This run uses the ASAP7 PDK with modified .lib files. The gates' delay, capacitance and power values were changed, so the results differ from those of the original ASAP7. The other PDK files (.lef, .gds, wire RC) are unchanged.

[src/rtl/mem_arbiter_if.sv]
// Port bundle for mem_arbiter: fetch port, data port and the shared memory command bus.
// The slave modport is the arbiter's view; master is the requester/memory side.
interface mem_arbiter_if;
  logic        if_req_i;
  logic [31:0] if_addr_i;
  logic        if_gnt_o;
  logic        if_rvalid_o;
  logic [31:0] if_rdata_o;

  logic        d_req_i;
  logic        d_we_i;
  logic [31:0] d_addr_i;
  logic [31:0] d_wdata_i;
  logic [3:0]  d_be_i;
  logic        d_gnt_o;
  logic        d_rvalid_o;
  logic [31:0] d_rdata_o;

  logic        mem_re_o;
  logic        mem_we_o;
  logic [31:0] mem_addr_o;
  logic [31:0] mem_wdata_o;
  logic [3:0]  mem_be_o;
  logic [31:0] mem_rdata_i;

  modport slave (
    input  if_req_i, if_addr_i,
    output if_gnt_o, if_rvalid_o, if_rdata_o,
    input  d_req_i, d_we_i, d_addr_i, d_wdata_i, d_be_i,
    output d_gnt_o, d_rvalid_o, d_rdata_o,
    output mem_re_o, mem_we_o, mem_addr_o, mem_wdata_o, mem_be_o,
    input  mem_rdata_i
  );

  modport master (
    output if_req_i, if_addr_i,
    input  if_gnt_o, if_rvalid_o, if_rdata_o,
    output d_req_i, d_we_i, d_addr_i, d_wdata_i, d_be_i,
    input  d_gnt_o, d_rvalid_o, d_rdata_o,
    input  mem_re_o, mem_we_o, mem_addr_o, mem_wdata_o, mem_be_o,
    output mem_rdata_i
  );
endinterface

[src/rtl/mem_arbiter.sv]
// Two-port (fetch/data) arbiter onto a single fixed-latency memory; one access in flight.
// Optional MEM_ARB_RR_EN: round-robin tie-break instead of data-port priority.
module mem_arbiter #(
  parameter int unsigned MEM_LAT = 2
) (
  input  logic          clk,
  input  logic          rst,
  mem_arbiter_if.slave  bus
);

  typedef enum logic [1:0] {IDLE = 2'd0, ISSUE = 2'd1, WAIT = 2'd2} state_t;

  state_t      state, state_nxt;
  logic [3:0]  cnt;
  logic        own_d;
  logic        own_we;
  logic        if_rv_q, d_rv_q;
  logic        any_req, pick_d, grant, last_beat;

  assign any_req = bus.if_req_i | bus.d_req_i;

`ifdef MEM_ARB_RR_EN
  // last_d = 1 when the data port won the most recent grant
  logic last_d;
  assign pick_d = bus.d_req_i & (~bus.if_req_i | ~last_d);

  always_ff @(posedge clk) begin
    if (rst)        last_d <= 1'b0;
    else if (grant) last_d <= pick_d;
  end
`else
  assign pick_d = bus.d_req_i;
`endif

  assign grant     = (state == IDLE) & any_req & ~rst;
  // Read data lands in the cycle the counter is about to reach zero
  assign last_beat = (state == WAIT) & (cnt == 4'd1);

  always_ff @(posedge clk) begin
    if (rst) state <= IDLE;
    else     state <= state_nxt;
  end

  always_comb begin
    state_nxt = state;
    unique case (state)
      IDLE:    if (any_req) state_nxt = ISSUE;
      ISSUE:   state_nxt = WAIT;
      WAIT:    if (cnt == 4'd1) state_nxt = IDLE;
      default: state_nxt = IDLE;
    endcase
  end

  always_comb begin
    bus.if_gnt_o    = grant & ~pick_d;
    bus.d_gnt_o     = grant & pick_d;
    bus.mem_re_o    = (state == ISSUE) & ~own_we & ~rst;
    bus.mem_we_o    = (state == ISSUE) & own_we & ~rst;
    bus.if_rvalid_o = if_rv_q & ~rst;
    bus.d_rvalid_o  = d_rv_q & ~rst;
  end

  always_ff @(posedge clk) begin
    if (rst) begin
      cnt             <= 4'd0;
      own_d           <= 1'b0;
      own_we          <= 1'b0;
      if_rv_q         <= 1'b0;
      d_rv_q          <= 1'b0;
      bus.if_rdata_o  <= 32'd0;
      bus.d_rdata_o   <= 32'd0;
      bus.mem_addr_o  <= 32'd0;
      bus.mem_wdata_o <= 32'd0;
      bus.mem_be_o    <= 4'd0;
    end else begin
      if_rv_q <= 1'b0;
      d_rv_q  <= 1'b0;

      if (grant) begin
        own_d  <= pick_d;
        own_we <= pick_d & bus.d_we_i;
        if (pick_d) begin
          bus.mem_addr_o  <= bus.d_addr_i;
          bus.mem_wdata_o <= bus.d_wdata_i;
          bus.mem_be_o    <= bus.d_be_i;
        end else begin
          bus.mem_addr_o  <= bus.if_addr_i;
          bus.mem_wdata_o <= 32'd0;
          bus.mem_be_o    <= 4'hF;
        end
      end

      if (state == ISSUE)     cnt <= 4'(MEM_LAT);
      else if (state == WAIT) cnt <= cnt - 4'd1;

      if (last_beat) begin
        if (own_d) begin
          d_rv_q <= 1'b1;
          // writes complete without touching the read-data register
          if (!own_we) bus.d_rdata_o <= bus.mem_rdata_i;
        end else begin
          if_rv_q        <= 1'b1;
          bus.if_rdata_o <= bus.mem_rdata_i;
        end
      end
    end
  end

endmodule

[src/flat_wrapper.sv]
// flat-port wrapper written by rule: the top's interface ports become plain ports
module mem_arbiter_flat 
#(
  parameter int unsigned MEM_LAT = 2
)
  (clk, rst, bus_if_req_i, bus_if_addr_i, bus_if_gnt_o, bus_if_rvalid_o, bus_if_rdata_o, bus_d_req_i, bus_d_we_i, bus_d_addr_i, bus_d_wdata_i, bus_d_be_i, bus_d_gnt_o, bus_d_rvalid_o, bus_d_rdata_o, bus_mem_re_o, bus_mem_we_o, bus_mem_addr_o, bus_mem_wdata_o, bus_mem_be_o, bus_mem_rdata_i);
  mem_arbiter_if bus_i ();
  input  logic clk;
  input  logic rst;
  input wire logic [$bits(bus_i.if_req_i)-1:0] bus_if_req_i;
  input wire logic [$bits(bus_i.if_addr_i)-1:0] bus_if_addr_i;
  output wire logic [$bits(bus_i.if_gnt_o)-1:0] bus_if_gnt_o;
  output wire logic [$bits(bus_i.if_rvalid_o)-1:0] bus_if_rvalid_o;
  output wire logic [$bits(bus_i.if_rdata_o)-1:0] bus_if_rdata_o;
  input wire logic [$bits(bus_i.d_req_i)-1:0] bus_d_req_i;
  input wire logic [$bits(bus_i.d_we_i)-1:0] bus_d_we_i;
  input wire logic [$bits(bus_i.d_addr_i)-1:0] bus_d_addr_i;
  input wire logic [$bits(bus_i.d_wdata_i)-1:0] bus_d_wdata_i;
  input wire logic [$bits(bus_i.d_be_i)-1:0] bus_d_be_i;
  output wire logic [$bits(bus_i.d_gnt_o)-1:0] bus_d_gnt_o;
  output wire logic [$bits(bus_i.d_rvalid_o)-1:0] bus_d_rvalid_o;
  output wire logic [$bits(bus_i.d_rdata_o)-1:0] bus_d_rdata_o;
  output wire logic [$bits(bus_i.mem_re_o)-1:0] bus_mem_re_o;
  output wire logic [$bits(bus_i.mem_we_o)-1:0] bus_mem_we_o;
  output wire logic [$bits(bus_i.mem_addr_o)-1:0] bus_mem_addr_o;
  output wire logic [$bits(bus_i.mem_wdata_o)-1:0] bus_mem_wdata_o;
  output wire logic [$bits(bus_i.mem_be_o)-1:0] bus_mem_be_o;
  input wire logic [$bits(bus_i.mem_rdata_i)-1:0] bus_mem_rdata_i;
  assign bus_i.if_req_i = bus_if_req_i;
  assign bus_i.if_addr_i = bus_if_addr_i;
  assign bus_if_gnt_o = bus_i.if_gnt_o;
  assign bus_if_rvalid_o = bus_i.if_rvalid_o;
  assign bus_if_rdata_o = bus_i.if_rdata_o;
  assign bus_i.d_req_i = bus_d_req_i;
  assign bus_i.d_we_i = bus_d_we_i;
  assign bus_i.d_addr_i = bus_d_addr_i;
  assign bus_i.d_wdata_i = bus_d_wdata_i;
  assign bus_i.d_be_i = bus_d_be_i;
  assign bus_d_gnt_o = bus_i.d_gnt_o;
  assign bus_d_rvalid_o = bus_i.d_rvalid_o;
  assign bus_d_rdata_o = bus_i.d_rdata_o;
  assign bus_mem_re_o = bus_i.mem_re_o;
  assign bus_mem_we_o = bus_i.mem_we_o;
  assign bus_mem_addr_o = bus_i.mem_addr_o;
  assign bus_mem_wdata_o = bus_i.mem_wdata_o;
  assign bus_mem_be_o = bus_i.mem_be_o;
  assign bus_i.mem_rdata_i = bus_mem_rdata_i;
  mem_arbiter #(.MEM_LAT(MEM_LAT)) u_core (.clk(clk), .rst(rst), .bus(bus_i));
endmodule
[config.mk]
export PLATFORM = asap7
export DESIGN_NAME = mem_arbiter_flat
export DESIGN_NICKNAME = d
export VERILOG_FILES = /design/src/rtl/mem_arbiter_if.sv /design/src/rtl/mem_arbiter.sv /design/src/flat_wrapper.sv
export SDC_FILE = /design/constraint.sdc
export NUM_CORES = 1
export LEC_CHECK = 0
export BUFFER_PORTS_ARGS = -buffer_cell BUFx2_ASAP7_75t_R
export CAP_MARGIN = 20
export CORE_MARGIN = 1
export CORE_UTILIZATION = 29
export CORNER = WC
export CTS_CLUSTER_SIZE = 25
export DETAILED_ROUTE_END_ITERATION = 12
export SKIP_LAST_GASP = 1
export SLEW_MARGIN = 10
export SYNTH_ARGS = -nofsm -noshare
export SYNTH_HDL_FRONTEND = slang
export SYNTH_SLANG_ARGS = --single-unit
export WC_NLDM_LIB_FILES = /design/modified/asap7sc7p5t_AO_RVT_SS_nldm_211120.lib /design/modified/asap7sc7p5t_INVBUF_RVT_SS_nldm_220122.lib /design/modified/asap7sc7p5t_OA_RVT_SS_nldm_211120.lib /design/modified/asap7sc7p5t_SIMPLE_RVT_SS_nldm_211120.lib /design/modified/asap7sc7p5t_SEQ_RVT_SS_nldm_220123.lib
[constraint.sdc]
# times in ps, capacitances in fF
create_clock -name clk -period 350 [get_ports clk]
set_input_delay 70 -clock clk [delete_from_list [all_inputs] [get_ports clk]]
set_output_delay 70 -clock clk [all_outputs]
set_load 5 [all_outputs]
[asap7_excerpts/config.mk]
# Excerpt of asap7/config.mk
# A value set with ?= is a default, which the design's own settings replace.
export DONT_USE_CELLS          = *x1p*_ASAP7* *xp*_ASAP7*
export DONT_USE_CELLS          += SDF* ICG*
export PLACE_DENSITY ?= 0.60
export MIN_ROUTING_LAYER       ?= M2
export MIN_CLK_ROUTING_LAYER   ?= M4
export MAX_ROUTING_LAYER       ?= M7
[asap7_excerpts/tech.lef]
# Excerpt of asap7/lef/asap7_tech_1x_201209.lef
LAYER M1
  TYPE ROUTING ;
  DIRECTION VERTICAL ;
  PITCH 0.036 ;
  WIDTH 0.018 ;
END M1
LAYER M2
  TYPE ROUTING ;
  DIRECTION HORIZONTAL ;
  WIDTH 0.018 ;
  PITCH 0.045 0.036 ;
END M2
LAYER M3
  TYPE ROUTING ;
  DIRECTION VERTICAL ;
  PITCH 0.036 ;
  WIDTH 0.018 ;
END M3
LAYER M4
  TYPE ROUTING ;
  DIRECTION HORIZONTAL ;
  PITCH 0.048 ;
  WIDTH 0.024 ;
END M4
LAYER M5
  TYPE ROUTING ;
  DIRECTION VERTICAL ;
  PITCH 0.048 ;
  WIDTH 0.024 ;
END M5
LAYER M6
  TYPE ROUTING ;
  DIRECTION HORIZONTAL ;
  PITCH 0.064 ;
  WIDTH 0.032 ;
END M6
LAYER M7
  TYPE ROUTING ;
  DIRECTION VERTICAL ;
  PITCH 0.064 ;
  WIDTH 0.032 ;
  TYPE ROUTING ;
  DIRECTION VERTICAL ;
END M7
# Excerpt of asap7/lef/asap7sc7p5t_28_R_1x_220121a.lef
SITE asap7sc7p5t
  CLASS CORE ;
  SIZE 0.054 BY 0.270 ;
END asap7sc7p5t
[asap7_excerpts/setRC.tcl]
# Excerpt of asap7/setRC.tcl
# Resistance in kohm and capacitance in fF, per um of wire. Final timing uses extracted values instead.
set_layer_rc -layer M2 -resistance 4.62311E-02 -capacitance 1.84542E-01
set_layer_rc -layer M3 -resistance 3.63251E-02 -capacitance 1.53955E-01
set_layer_rc -layer M4 -resistance 2.03083E-02 -capacitance 1.89434E-01
set_layer_rc -layer M5 -resistance 1.93005E-02 -capacitance 1.71593E-01
set_layer_rc -layer M6 -resistance 1.18619E-02 -capacitance 1.76146E-01
set_layer_rc -layer M7 -resistance 1.25311E-02 -capacitance 1.47030E-01
set_wire_rc -signal -resistance 3.23151E-02 -capacitance 1.73323E-01
set_wire_rc -clock -resistance 5.13971E-02 -capacitance 1.44549E-01
[asap7_excerpts/modified/cells.lib]
/* Modified .lib (not the original ASAP7 values) */
/* Excerpt of the modified library that the flow read. Cells: for some kinds of gate, the type with
   the most total area after synthesis of the first run. It also covers part of the worst setup path
   after layout of the first run. Delay tables are given for some arcs of that path, cut to the rows
   and columns near its slews and loads. Further tables are examples, with their first few index
   points only. Units and nominal conditions, the same in each file, are given once. Everything else
   is left out. */
/* /design/modified/asap7sc7p5t_AO_RVT_SS_nldm_211120.lib (modified) */
library (asap7sc7p5t_AO_RVT_SS_nldm_211120) {
  delay_model : table_lookup;
  capacitive_load_unit (1,ff);
  leakage_power_unit : "1pW";
  time_unit : "1ps";
  voltage_unit : "1V";
  nom_voltage : 0.63;
  lu_table_template (delay_template_7x7_x1) {
    variable_1 : input_net_transition;
    variable_2 : total_output_net_capacitance;
  }
  power_lut_template (power_template_7x7_x1) {
    variable_1 : input_transition_time;
    variable_2 : total_output_net_capacitance;
  }
  cell (AO21x1_ASAP7_75t_R) {
    area : 0.08748;
    leakage_power () {
      value : 765.874;
    }
    pin (Y) {
      direction : output;
      function : "(A1 * A2) + (B)";
      timing () {
        related_pin : "A1";
        timing_sense : positive_unate;
        timing_type : combinational;
        cell_rise (delay_template_7x7_x1) {
          index_1 ("5, 10, 20");
          index_2 ("0.72, 1.44, 2.88");
          values ( \
            "16.1901, 19.6352, 25.9825", \
            "17.0186, 20.4657, 26.8121", \
            "18.621, 22.0457, 28.3941" \
          );
        }
      }
      internal_power () {
        related_pin : "B";
        when : "(!A1 * !A2)";
        rise_power (power_template_7x7_x1) {
          index_1 ("5, 10, 20");
          index_2 ("0.72, 1.44, 2.88");
          values ( \
            "0.0437607, 0.0451963, 0.0462934", \
            "0.0424931, 0.0439842, 0.045185", \
            "0.0401625, 0.0414818, 0.0429757" \
          );
        }
      }
    }
    pin (A1) {
      direction : input;
      capacitance : 0.663713;
    }
    pin (A2) {
      direction : input;
      capacitance : 0.681445;
    }
    pin (B) {
      direction : input;
      capacitance : 0.682592;
    }
  }
}
/* /design/modified/asap7sc7p5t_INVBUF_RVT_SS_nldm_220122.lib (modified) */
library (asap7sc7p5t_INVBUF_RVT_SS_nldm_211120) {
  lu_table_template (delay_template_7x7_x1) {
    variable_1 : input_net_transition;
    variable_2 : total_output_net_capacitance;
  }
  cell (BUFx2_ASAP7_75t_R) {
    area : 0.0729;
    leakage_power () {
      value : 1244.69;
    }
    pin (Y) {
      direction : output;
      function : "A";
      timing () {
        related_pin : "A";
        timing_sense : positive_unate;
        timing_type : combinational;
        cell_rise (delay_template_7x7_x1) {
          index_1 ("20, 40");
          index_2 ("5.76, 11.52");
          values ( \
            "24.2135, 34.3062", \
            "27.9042, 37.9515" \
          );
        }
      }
    }
    pin (A) {
      direction : input;
      capacitance : 0.633125;
    }
  }
  cell (INVx1_ASAP7_75t_R) {
    area : 0.04374;
    leakage_power () {
      value : 495.011;
    }
    pin (Y) {
      direction : output;
      function : "!A";
      timing () {
        related_pin : "A";
        timing_sense : negative_unate;
        timing_type : combinational;
        cell_rise (delay_template_7x7_x1) {
          index_1 ("5, 10, 20");
          index_2 ("0.72, 1.44, 2.88");
          values ( \
            "5.06738, 7.45788, 12.1781", \
            "5.96981, 8.3768, 13.1025", \
            "7.7571, 10.2147, 14.951" \
          );
        }
      }
    }
    pin (A) {
      direction : input;
      capacitance : 0.665581;
    }
  }
}
/* /design/modified/asap7sc7p5t_OA_RVT_SS_nldm_211120.lib (modified) */
library (asap7sc7p5t_OA_RVT_SS_nldm_211120) {
  lu_table_template (delay_template_7x7_x1) {
    variable_1 : input_net_transition;
    variable_2 : total_output_net_capacitance;
  }
  power_lut_template (power_template_7x7_x1) {
    variable_1 : input_transition_time;
    variable_2 : total_output_net_capacitance;
  }
  cell (OA211x2_ASAP7_75t_R) {
    area : 0.11664;
    leakage_power () {
      value : 2087.59;
    }
    pin (Y) {
      direction : output;
      function : "(A1 * B * C) + (A2 * B * C)";
      timing () {
        related_pin : "A1";
        timing_sense : positive_unate;
        timing_type : combinational;
        cell_rise (delay_template_7x7_x1) {
          index_1 ("5, 10, 20");
          index_2 ("1.44, 2.88, 5.76");
          values ( \
            "23.457, 27.5022, 34.2735", \
            "24.3173, 28.3525, 35.1321", \
            "26.1533, 30.2003, 36.968" \
          );
        }
      }
      internal_power () {
        related_pin : "C";
        when : "(!A1 * A2 * B)";
        rise_power (power_template_7x7_x1) {
          index_1 ("5, 10");
          index_2 ("1.44, 2.88");
          values ( \
            "0.103827, 0.106548", \
            "0.103339, 0.106068" \
          );
        }
      }
    }
    pin (A1) {
      direction : input;
      capacitance : 0.547547;
    }
    pin (A2) {
      direction : input;
      capacitance : 0.582498;
    }
    pin (B) {
      direction : input;
      capacitance : 0.44158;
    }
    pin (C) {
      direction : input;
      capacitance : 0.453939;
    }
  }
}
/* /design/modified/asap7sc7p5t_SIMPLE_RVT_SS_nldm_211120.lib (modified) */
library (asap7sc7p5t_SIMPLE_RVT_SS_nldm_211120) {
  lu_table_template (delay_template_7x7_x1) {
    variable_1 : input_net_transition;
    variable_2 : total_output_net_capacitance;
  }
  cell (AND2x2_ASAP7_75t_R) {
    area : 0.08748;
    leakage_power () {
      value : 1084.06;
    }
    pin (Y) {
      direction : output;
      function : "(A * B)";
      timing () {
        related_pin : "A";
        timing_sense : positive_unate;
        timing_type : combinational;
        cell_rise (delay_template_7x7_x1) {
          index_1 ("80, 160, 320");
          index_2 ("1.44, 2.88");
          values ( \
            "34.4794, 38.9782", \
            "42.6993, 47.4035", \
            "53.5744, 58.7126" \
          );
        }
      }
    }
    pin (A) {
      direction : input;
      capacitance : 0.58622;
    }
    pin (B) {
      direction : input;
      capacitance : 0.642408;
    }
  }
  cell (AND4x1_ASAP7_75t_R) {
    area : 0.10206;
    pin (Y) {
      direction : output;
      function : "(A * B * C * D)";
      timing () {
        related_pin : "D";
        timing_sense : positive_unate;
        timing_type : combinational;
        cell_rise (delay_template_7x7_x1) {
          index_1 ("10, 20, 40");
          index_2 ("0.72, 1.44");
          values ( \
            "34.2848, 39.2908", \
            "35.7496, 40.7688", \
            "38.339, 43.3317" \
          );
        }
      }
    }
    pin (A) {
      direction : input;
      capacitance : 0.72451;
    }
    pin (B) {
      direction : input;
      capacitance : 0.669333;
    }
    pin (C) {
      direction : input;
      capacitance : 0.664575;
    }
    pin (D) {
      direction : input;
      capacitance : 0.68969;
    }
  }
  cell (NAND2x1_ASAP7_75t_R) {
    area : 0.08748;
    leakage_power () {
      value : 683.333;
    }
    pin (Y) {
      direction : output;
      function : "(!A) + (!B)";
      timing () {
        related_pin : "A";
        timing_sense : negative_unate;
        timing_type : combinational;
        cell_rise (delay_template_7x7_x1) {
          index_1 ("5, 10");
          index_2 ("0.72, 1.44");
          values ( \
            "7.85002, 10.3392", \
            "8.71229, 11.2228" \
          );
        }
      }
    }
    pin (A) {
      direction : input;
      capacitance : 0.869405;
    }
    pin (B) {
      direction : input;
      capacitance : 0.868977;
    }
  }
  cell (NOR2x1_ASAP7_75t_R) {
    area : 0.08748;
    leakage_power () {
      value : 933.246;
    }
    pin (Y) {
      direction : output;
      function : "(!A * !B)";
      timing () {
        related_pin : "A";
        timing_sense : negative_unate;
        timing_type : combinational;
        cell_rise (delay_template_7x7_x1) {
          index_1 ("5, 10, 20");
          index_2 ("0.72, 1.44");
          values ( \
            "9.90074, 13.2023", \
            "11.0595, 14.3856", \
            "13.0656, 16.4165" \
          );
        }
      }
    }
    pin (A) {
      direction : input;
      capacitance : 1.20346;
    }
    pin (B) {
      direction : input;
      capacitance : 1.22324;
    }
  }
  cell (OR3x1_ASAP7_75t_R) {
    area : 0.08748;
    leakage_power () {
      value : 961.392;
    }
    pin (Y) {
      direction : output;
      function : "(A) + (B) + (C)";
      timing () {
        related_pin : "A";
        timing_sense : positive_unate;
        timing_type : combinational;
        cell_rise (delay_template_7x7_x1) {
          index_1 ("5, 10");
          index_2 ("0.72, 1.44, 2.88");
          values ( \
            "12.128, 15.2005, 21.0879", \
            "13.2275, 16.315, 22.2302" \
          );
        }
      }
    }
    pin (A) {
      direction : input;
      capacitance : 0.741392;
    }
    pin (B) {
      direction : input;
      capacitance : 0.689719;
    }
    pin (C) {
      direction : input;
      capacitance : 0.690422;
    }
  }
  cell (XNOR2x2_ASAP7_75t_R) {
    area : 0.16038;
    leakage_power () {
      value : 1967.98;
    }
    pin (Y) {
      direction : output;
      function : "(A * B) + (!A * !B)";
      timing () {
        related_pin : "A";
        timing_sense : positive_unate;
        timing_type : combinational;
        when : "B";
        cell_rise (delay_template_7x7_x1) {
          index_1 ("5, 10, 20");
          index_2 ("1.44, 2.88");
          values ( \
            "20.3023, 24.0491", \
            "21.1449, 24.893", \
            "22.8055, 26.5468" \
          );
        }
      }
    }
    pin (A) {
      direction : input;
      capacitance : 0.839038;
    }
    pin (B) {
      direction : input;
      capacitance : 0.798676;
    }
  }
}
/* /design/modified/asap7sc7p5t_SEQ_RVT_SS_nldm_220123.lib (modified) */
library (asap7sc7p5t_SEQ_RVT_SS_nldm_220123) {
  lu_table_template (delay_template_7x7) {
    variable_1 : input_net_transition;
    variable_2 : total_output_net_capacitance;
  }
  power_lut_template (passive_power_template_7x1) {
    variable_1 : input_transition_time;
  }
  cell (DFFHQNx1_ASAP7_75t_R) {
    area : 0.2916;
    leakage_power () {
      value : 2613.04;
    }
    pin (QN) {
      direction : output;
      function : "IQN";
      timing () {
        related_pin : "CLK";
        timing_sense : non_unate;
        timing_type : rising_edge;
        cell_rise (delay_template_7x7) {
          index_1 ("10, 20");
          index_2 ("5.76, 11.52");
          values ( \
            "72.7753, 97.4766", \
            "75.1667, 99.8627" \
          );
        }
      }
    }
    pin (CLK) {
      direction : input;
      capacitance : 0.401974;
      internal_power () {
        when : "(!D * !QN)";
        fall_power (passive_power_template_7x1) {
          index_1 ("5, 10");
          values ( \
            "0.266268, 0.265027" \
          );
        }
      }
    }
    pin (D) {
      direction : input;
      capacitance : 0.472253;
    }
    ff (IQN,IQNN) {
      clocked_on : "CLK";
      next_state : "!D";
    }
  }
}
Results with the modified .lib:
# Use of the excerpt's cells after synthesis of the first run
# synth_cell_usage
lib_cell	count	total_area_um2
DFFHQNx1	142	41.407
OA211x2	99	11.547
AO21x1	99	8.661
INVx1	145	6.342
BUFx2	46	3.353
AND2x2	35	3.062
OR3x1	35	3.062
NOR2x1	5	0.437
NAND2x1	4	0.350
AND4x1	2	0.204
XNOR2x2	1	0.160
types not in the excerpt (19)	73	9.462
total	686	88.049

# Cell delays on the worst setup path of the routed design of the first run
# Extracted parasitics: loads include the wires, and delays are computed at the effective capacitance, not at the whole load.
# layout_path_start
path_kind	register -> output
launch_clock_arrival_ps	65.4
# layout_arcs
lib_cell	pins	edges	input_wire_delay_ps	input_slew_ps	output_load_fF	cell_delay_ps	t_out_ps
DFFHQNx1	CLK -> QN	rise -> rise	0.0	12.1	8.13	83.2	148.6
AND2x2	A -> Y	rise -> rise	0.2	87.1	2.32	37.9	186.7
AND4x1	D -> Y	rise -> rise	0.2	20.3	0.92	37.2	224.0
BUFx2	A -> Y	rise -> rise	0.1	20.6	5.93	24.2	248.3
# layout_capture
t_arrival_ps	249.2
required_time_ps	280.0
path_slack_ps	30.8

Results with the modified .lib:
==> impl_metrics.toml, run 1 <==
[status]
status = "finished, final reports clean"

[run]
max-cap-violations = 0

[final_layout]
final_core_util_pct = 37.64
layout-drive-gt1-share_pct = 49.10
design_area_um2 = 113.1
n_antenna_cell = 0
ff_latch_area_um2 = 41.41
multi_input_area_um2 = 34.16
areaGrowthSynthToFinish_pct = 28.45
final_nets = 1069
fillerInstances = 1514

[place]
hpwl_um = 1615
placed_area_um2 = 107.2
port_buffers = 274
pre_cts_ws_ps = 68.14
gp_congestion = 0.5493

[clock_network]
clkSinkCount = 142
clk_latency_ps = 70
clockBufferDepth = 2
cts-resized-gates = 0
htreeDepth = 4
clockRootBuffer = "BUFx4"
cts.clk_slew.worst_paths_ps = 13
cts_setup_buffers = 0
cts_made_buffers = 17
cts_tree = "built"
holdBufCountCts = 0

[critical_path]
critical_path_required_ps = 280
worst_r2r_path_depth = 5
end_kind = "output pin"
crit_arrival_ps = 249
start_kind = "flop"
reg2reg_from = "u_core.state[0]$_SDFFE_PP0P_"
rrSetupSlack_ps = 69
crit_buf_inv = 1
slowest_delay_ps = 83
slowest_stage = "DFFHQNx1"
crit_type = "flop to output pin"
cp_top_family = "flip-flops"
crit_chain = "AND2x2, AND4x1, BUFx2"
reg2reg_to = "u_core.bus.d_rdata_o[3]$_SDFFE_PP0P_"
path_max_fanout = 10

[power]
swShare_pct = 38.54
clkPwrFrac_pct = 45.2
power.leakage_nw = 1086
pwr-share-comb_pct = 21.6
p_switching_w = 0.0002954
ir_worst_vdd_mv = 2.870
power_density_mw_per_mm2 = 6778
pwr-share-seq_pct = 33.3
p_int_w = 0.0004701

[logic_synthesis]
synth.largest_area_cell = "DFFHQNx1"
synth_top_area_share_pct = 47.03
synth_common_cells = "INVx1 (145), DFFHQNx1 (142), AO21x1 (99), OA211x2 (99), BUFx2 (46)"
synthFlopType = "DFFHQNx1"
synthTopCellsByArea = "DFFHQNx1 (47%), OA211x2 (13%), AO21x1 (9.8%), INVx1 (7.2%), AO32x1 (4.5%)"
syn_avg_cell_area_um2 = 0.1284
syn_area_um2 = 88.05
ys_seq_elements = 142
synthCells = 686
yosysWarnings = 1
seq_area_frac_synth_pct = 47.03
yosysMostFrequentCell = "INVx1"
synth_nets = 823
synth-async-reset-ratio_pct = 0
synthDistinctLibCells = 30

[floorplanning]
rows = 64
die_y_um = 19.42
pin_count = 275
die_area_um2 = 377.3
start_util_pct = 29.30
coreArea_um2 = 300.5
die_x_um = 19.42

[hold_path]
hold_depth = 2
hp-start = "bus_d_wdata_i[28]"
min-delay-path-class = "input port to flop"
min_to = "u_core.bus.mem_wdata_o[28]$_SDFFE_PP0P_"

[global_routing]
grt-ovfl-total = 0
grtUsageTotal_pct = 7.240
grt_pass1_vias = 6759
grt_max_degree = 86
grt_pass1_wl_um = 3488

[sta]
whs_ps = 20.25
setup_violations = 0
skew_ps = 7.727
timing.fmax_mhz = 3133
rsz0062_at_grt = "false"
period_share_pct = 91.19
min_period_ps = 319.2
worstMarginPinSlew_ps = 258.0
worst_slew_margin_rel_pct = 19.36
slew_viol_final = 0
layout_setup_ws_ps = 30.83
hold_viol_final = 0
finalSetupTns_ps = 0

[routing]
drt_iter0_drc = 143
vias = 6985
drt-total-wl_um = 2269
final_antenna_net_count = 0
routedWlPerCell_um = 2.115
dr.pass1.iters = 4
via_per_inst = 6.510
drc = 0
through the flow:
| step | cells | power, W |
|---|---|---|
| after global routing | 1073 | 0.0007956 |
| after floorplan | 686 | 0.0003795 |
| final | 1073 | 0.0007666 |
| after detailed placement | 1041 | 0.0004266 |
| after global placement | 1041 | 0.0004262 |
| after CTS | 1073 | 0.0007766 |
sequential cells by signal, indices dropped and copies added, names as in the netlist:
| signal | count |
|---|---|
| u_core.state | 2 |
| u_core.bus.mem_addr_o | 32 |
| u_core.cnt | 4 |
| u_core.if_rv_q | 1 |
| u_core.d_rv_q | 1 |
| u_core.bus.if_rdata_o | 32 |
| u_core.bus.mem_be_o | 4 |
| u_core.bus.d_rdata_o | 32 |
| u_core.own_d | 1 |
| u_core.bus.mem_wdata_o | 32 |
| u_core.own_we | 1 |
power groups by stage:
stage	Combinational [W]	Clock, W	Sequential [W]
after floorplan	0.000122	0	0.000258
after global placement	0.000166	0	0.000260
after detailed placement	0.000167	0	0.000260
after CTS	0.000167	0.000354	0.000255
after global routing	0.000174	0.000365	0.000256
final	0.000165	0.000346	0.000255
layer usage:
metal	track usage (%)	wire length, um	up-vias
M2	15.56	883	3551
M1	-	-	2820
M3	12.87	965	462
M5	2.857	126	0
M7	0	0	-
M4	4.549	293	152
M6	0	0	0
cell type report:
type / instances / share of cell area (%)
Sequential cell: 142 / 36.61
Multi-Input combinational cell: 333 / 30.20
Timing Repair Buffer: 290 / 18.85
Inverter: 148 / 5.788
Clock buffer: 19 / 3.545
Tap cell: 128 / 3.300
Clock inverter: 13 / 1.702
cells by family after synthesis:
logic type,share of synthesized area [%]
and+or+nand+nor,9.720
DFF,47.03
xor gates and xnor gates,0.3643
AOI/OAI and AO/OA,28.71
buffers and inverters,14.17
placed cells by master, fill, tap and decap left out, types with 3 or more instances in the layout:
cell and instances:
BUFx2 286, AO32x1 34, NAND2x1 4, DFFHQNx1 142, INVx3 5, AOI221x1 4, INVx1 145, AO21x1 99
AND3x1 6, NOR2x1 5, CKINVDCx5p33 3, BUFx10 17, INVx6 3, INVx5 3, AND2x2 35, OA211x2 99
OR3x1 35
how the worst max path moves through the flow:
stage | start | to | cells after the start
after floorplan | bus_d_req_i | bus_if_gnt_o | 4
after global placement | u_core.state[0]$_SDFFE_PP0P_ | u_core.bus.d_rdata_o[24]$_SDFFE_PP0P_ | 5
after detailed placement | u_core.state[0]$_SDFFE_PP0P_ | u_core.bus.d_rdata_o[18]$_SDFFE_PP0P_ | 5
after CTS | u_core.state[1]$_SDFFE_PP0P_ | bus_if_gnt_o | 3
after global routing | u_core.state[1]$_SDFFE_PP0P_ | bus_if_gnt_o | 3
final | u_core.state[1]$_SDFFE_PP0P_ | bus_if_gnt_o | 3
Note: power is estimated with default switching activity, not from simulation.
==> run 2: changes to the inputs <==
--- a/config.mk
+++ b/config.mk
@@ -7,6 +7,7 @@
 export LEC_CHECK = 0
 export BUFFER_PORTS_ARGS = -buffer_cell BUFx2_ASAP7_75t_R
 export CAP_MARGIN = 20
+export CORE_ASPECT_RATIO = 1.75
 export CORE_MARGIN = 1
 export CORE_UTILIZATION = 29
 export CORNER = WC
==> constraint.sdc (replaced) <==
# times in ps, capacitances in fF
create_clock -name clk -period 355 [get_ports clk]
set_input_delay 71 -clock clk [delete_from_list [all_inputs] [get_ports clk]]
set_output_delay 71 -clock clk [all_outputs]
set_load 5 [all_outputs]
Results with the modified .lib:
==> run 2 against run 1 <==
Via count down 0.33%; sequential power about the same; largest cell class unchanged; combinational power about the same; largest power group unchanged; power up 7.7%; die area up 0.72%; utilization up 0.56 points; clock-buffer cell count up 8; flip-flop and latch count unchanged.
==> impl_metrics.toml, run 2 (synthesized netlist as in run 1, its figures left out) <==
[final_layout]
fillerInstances = 1531
areaGrowthSynthToFinish_pct = 30.65
final_common_cell = "BUFx2"
final_nets = 1069
layout-drive-gt1-share_pct = 49.10
final_cells = 1115
multi_input_area_um2 = 34.16
n_antenna_cell = 0
ff_latch_area_um2 = 41.41
final_cell_mix = "BUFx2 (288), INVx1 (145), DFFHQNx1 (142)"

[sta]
skew_ps = 4.609
hold_viol_final = 0
timing.fmax_mhz = 3166
worstMarginPinSlew_ps = 194.3
layout_setup_ws_ps = 39.10
finalSetupTns_ps = 0
setup_violations = 0
worst_slew_margin_rel_pct = 39.29
rsz0062_at_grt = "false"
period_share_pct = 88.99
slew_viol_final = 0
min_period_ps = 315.9

[critical_path]
crit_buf_inv = 1
path_max_fanout = 10
crit_arrival_ps = 245
slowest_delay_ps = 84
end_kind = "output pin"
cp_top_family = "flip-flops"
start_kind = "flop"
critical_path_required_ps = 284
slowest_stage = "DFFHQNx1"
crit_type = "flop to output pin"
crit_chain = "AND2x2, AND4x1, BUFx2"

[clock_network]
cts_setup_buffers = 0
clockBufferDepth = 2
cts_made_buffers = 17
cts_tree = "built"
clk_latency_ps = 62
clkSinkCount = 142
clockRootBuffer = "BUFx8"
cts.clk_slew.worst_paths_ps = 10
cts-resized-gates = 0
htreeDepth = 4
holdBufCountCts = 0

[hold_path]
min-delay-path-class = "input port to flop"

[floorplanning]
coreArea_um2 = 301.2
rows = 85
die_x_um = 15.17
die_y_um = 25.05
pin_count = 275
start_util_pct = 29.24
die_area_um2 = 380.0

[place]
gp_congestion = 0.5387
hpwl_um = 1730
pre_cts_ws_ps = 56.08
dp_cells = 1083
port_buffers = 274

[routing]
final_antenna_net_count = 0
wl_m3_um = 1134
drt-total-wl_um = 2371
dr.pass1.iters = 4
drc = 0
via_per_inst = 6.244
vias = 6962
routed-wl-m4_um = 242
drt_iter0_drc = 115
routedWlPerCell_um = 2.126
wirelength_m2_um = 805

[power]
p_int_w = 0.0005383
pwr-share-seq_pct = 30.6
power.leakage_nw = 1104
p_switching_w = 0.0002864
ir_worst_vdd_mv = 2.791
swShare_pct = 34.68
pwr-share-comb_pct = 19.9
clkPwrFrac_pct = 49.5
p_total_w = 0.0008258
power_density_mw_per_mm2 = 7179

[global_routing]
grt-ovfl-total = 0
grtUsageTotal_pct = 7.607
grt_pass1_vias = 6893
grt_pass1_wl_um = 3547
grt_max_degree = 117

[status]
status = "finished, final reports clean"

[run]
max-cap-violations = 0
## run 2: metal layers
metal | global-route usage, % | up-vias | share of wire [%]
M2 | 13.91 | 3531 | 34
M4 | 4.076 | 171 | 10
M3 | 15.34 | 440 | 48
M1 | - | 2820 | -
M6 | 0 | 0 | 0
M5 | 4.035 | 0 | 8.0
M7 | 0 | - | 0
## run 2: layout make-up
cell class | instances | area share (%)
clock buffer | 27 | 5.501
clock inverter | 5 | 0.3295
inverter | 148 | 5.691
multi-input combinational | 333 | 29.70
sequential | 142 | 35.99
tap | 170 | 4.309
timing repair buffer | 290 | 18.48
## run 2: worst paths after layout
| path | end | start | slack (ps) | cells after the start |
|---|---|---|---|---|
| setup / recovery | bus_if_gnt_o | u_core.state[1]$_SDFFE_PP0P_ | 39 | 3 |
| hold / removal | u_core.bus.mem_wdata_o[4]$_SDFFE_PP0P_ | bus_d_wdata_i[4] | 25 | 2 |
| setup reg to reg | u_core.bus.d_rdata_o[30]$_SDFFE_PP0P_ | u_core.cnt[1]$_SDFFE_PP0P_ | 66 | 5 |
| hold reg to reg | u_core.bus.mem_be_o[1]$_SDFFE_PP0P_ | u_core.bus.mem_be_o[1]$_SDFFE_PP0P_ | 54 | 1 |
## run 2: power by group through the flow
| stage | clock network (W) | logic, W | registers [W] |
|---|---|---|---|
| 4_1_cts | 0.000416 | 0.000166 | 0.000253 |
| 3_3_place_gp | 0 | 0.000165 | 0.000256 |
| 2_1_floorplan | 0 | 0.000120 | 0.000254 |
| 6_report | 0.000409 | 0.000164 | 0.000253 |
| 5_1_grt | 0.000427 | 0.000173 | 0.000254 |
| 3_5_place_dp | 0 | 0.000166 | 0.000256 |
## run 2: through the flow
stage | hold WS (ps) | instance area (um^2) | utilization [%]
2_1_floorplan | 52.21 | 88.05 | -
3_3_place_gp | 53.89 | 108.3 | 35.97
3_5_place_dp | 54.25 | 108.3 | 35.97
4_1_cts | 22.46 | 115.0 | 38.20
5_1_grt | 22.20 | 115.0 | 38.20
6_report | 25.17 | 115.0 | 38.20
==> run 3: changes to the inputs <==
--- a/config.mk
+++ b/config.mk
@@ -13,6 +13,8 @@
 export CORNER = WC
 export CTS_CLUSTER_SIZE = 25
 export DETAILED_ROUTE_END_ITERATION = 12
+export GPL_ROUTABILITY_DRIVEN = 0
+export RECOVER_POWER = 25
 export SKIP_LAST_GASP = 1
 export SLEW_MARGIN = 10
 export SYNTH_ARGS = -nofsm -noshare
Results with the modified .lib:
==> run 3 against run 2 <==
Register-to-register slack hardly changed; clock-buffer cell count stayed put; cell area hardly changed; cell count stayed put; wire length stayed put; setup slack worse by 1.8 ps; via count stayed put; critical endpoint is now bus_mem_we_o; combinational power hardly changed; sequential power hardly changed; utilization hardly changed; global-route usage stayed put.
==> impl_metrics.toml, run 3 (synthesized netlist as in run 1, its figures left out) <==
[critical_path]
critical_path_required_ps = 284
crit_chain = "INVx1, OR4x1, INVx1, BUFx2"
slowest_delay_ps = 81
end_kind = "output pin"
crit_type = "flop to output pin"
crit_arrival_ps = 247
start_kind = "flop"
path_max_fanout = 10
crit_top_cell = "INVx1"
slowest_stage = "DFFHQNx1"

[clock_network]
cts-resized-gates = 0
cts_setup_buffers = 0
htreeDepth = 4
cts_made_buffers = 17
clockBufferDepth = 2
cts_tree = "built"
clk_latency_ps = 62
cts.clk_slew.worst_paths_ps = 10
holdBufCountCts = 0
clockRootBuffer = "BUFx8"
clkSinkCount = 142

[sta]
skew_ps = 4.609
slew_viol_final = 0
timing.fmax_mhz = 3147
hold_viol_final = 0
rsz0062_at_grt = "false"
worstMarginPinSlew_ps = 194.3
worst_slew_margin_rel_pct = 39.29
setup_violations = 0
finalSetupTns_ps = 0
min_period_ps = 317.7
period_share_pct = 89.51

[floorplanning]
die_y_um = 25.05
rows = 85
die_area_um2 = 380.0
coreArea_um2 = 301.2
die_x_um = 15.17
pin_count = 275
start_util_pct = 29.24

[routing]
routed-wl-m4_um = 242
final_antenna_net_count = 0
drc = 0
vias = 6962
drt-total-wl_um = 2371
routedWlPerCell_um = 2.126
dr.pass1.iters = 4
wirelength_m2_um = 805
wl_m3_um = 1134
drt_iter0_drc = 115
via_per_inst = 6.244

[power]
power.leakage_nw = 1104
pwr-share-seq_pct = 30.6
ir_worst_vdd_mv = 2.791
power_density_mw_per_mm2 = 7179
p_switching_w = 0.0002863
clkPwrFrac_pct = 49.5
pwr-share-comb_pct = 19.9
swShare_pct = 34.67
p_int_w = 0.0005383

[global_routing]
grt_pass1_vias = 6893
grt_max_degree = 117
grtUsageTotal_pct = 7.607
grt_pass1_wl_um = 3547
grt-ovfl-total = 0

[final_layout]
ff_latch_area_um2 = 41.41
final_cell_mix = "BUFx2 (288), INVx1 (146), DFFHQNx1 (142)"
final_common_cell = "BUFx2"
fillerInstances = 1531
final_core_util_pct = 38.19
areaGrowthSynthToFinish_pct = 30.63
layout-drive-gt1-share_pct = 48.99
n_antenna_cell = 0
multi_input_area_um2 = 34.16
final_nets = 1069

[status]
status = "finished, final reports clean"

[place]
port_buffers = 274
hpwl_um = 1730

[hold_path]
min-delay-path-class = "input port to flop"

[run]
max-cap-violations = 0
-- run 3: layout make-up --
class                   count  share of cell area, %
inverters                 148                  5.679
flip-flops and latches    142                  36.00
repair buffers            290                  18.48
multi-input cells         333                  29.70
clock buffers              27                  5.501
clock inverters             5                 0.3296
well taps                 170                  4.310
-- run 3: final timing paths --
| check | startpoint | end | cells after the start | slack, ps |
|---|---|---|---|---|
| worst max-delay path | u_core.state[1]$_SDFFE_PP0P_ | bus_mem_we_o | 4 | 37 |
| worst min-delay path | bus_d_wdata_i[4] | u_core.bus.mem_wdata_o[4]$_SDFFE_PP0P_ | 2 | 25 |
| worst max register to register | u_core.cnt[1]$_SDFFE_PP0P_ | u_core.bus.d_rdata_o[30]$_SDFFE_PP0P_ | 5 | 66 |
| worst min register to register | u_core.bus.mem_be_o[1]$_SDFFE_PP0P_ | u_core.bus.mem_be_o[1]$_SDFFE_PP0P_ | 1 | 54 |
-- run 3: worst max-delay path: cells and delay by family, from the launching register on --
kind / cells / cell delay (ps)
buffers and inverters: 3 / 63
DFF: 1 / 81
and+or+nand+nor: 1 / 38
-- run 3: stage by stage --
step                       power, W  hold slack [ps]  area [um^2]  std cells  setup WS (ps)
final                     0.0008257            25.17        115.0       1115          37.25
after global routing      0.0008529            22.20        115.0       1115          28.15
after CTS                 0.0008351            22.46        115.0       1115          36.66
after detailed placement  0.0004215            54.25        108.3       1083          56.08
after global placement    0.0004209            53.89        108.3       1083          59.54
after floorplan           0.0003742            52.21        88.05        686          87.55
-- run 3: power groups by stage --
stage / Sequential (W) / Combinational (W) / Clock [W]
finish: 0.000253 / 0.000164 / 0.000409
global route: 0.000254 / 0.000173 / 0.000427
CTS: 0.000253 / 0.000166 / 0.000416
detailed placement: 0.000256 / 0.000166 / 0
global placement: 0.000256 / 0.000165 / 0
floorplan: 0.000254 / 0.000120 / 0
-- run 3: metal layers --
layer | part of all wire [%] | vias up | GRT usage [%]
M7 | 0 | - | 0
M6 | 0 | 0 | 0
M5 | 8.0 | 0 | 4.035
M4 | 10 | 171 | 4.076
M3 | 48 | 440 | 15.34
M2 | 34 | 3531 | 13.91
M1 | - | 2820 | -
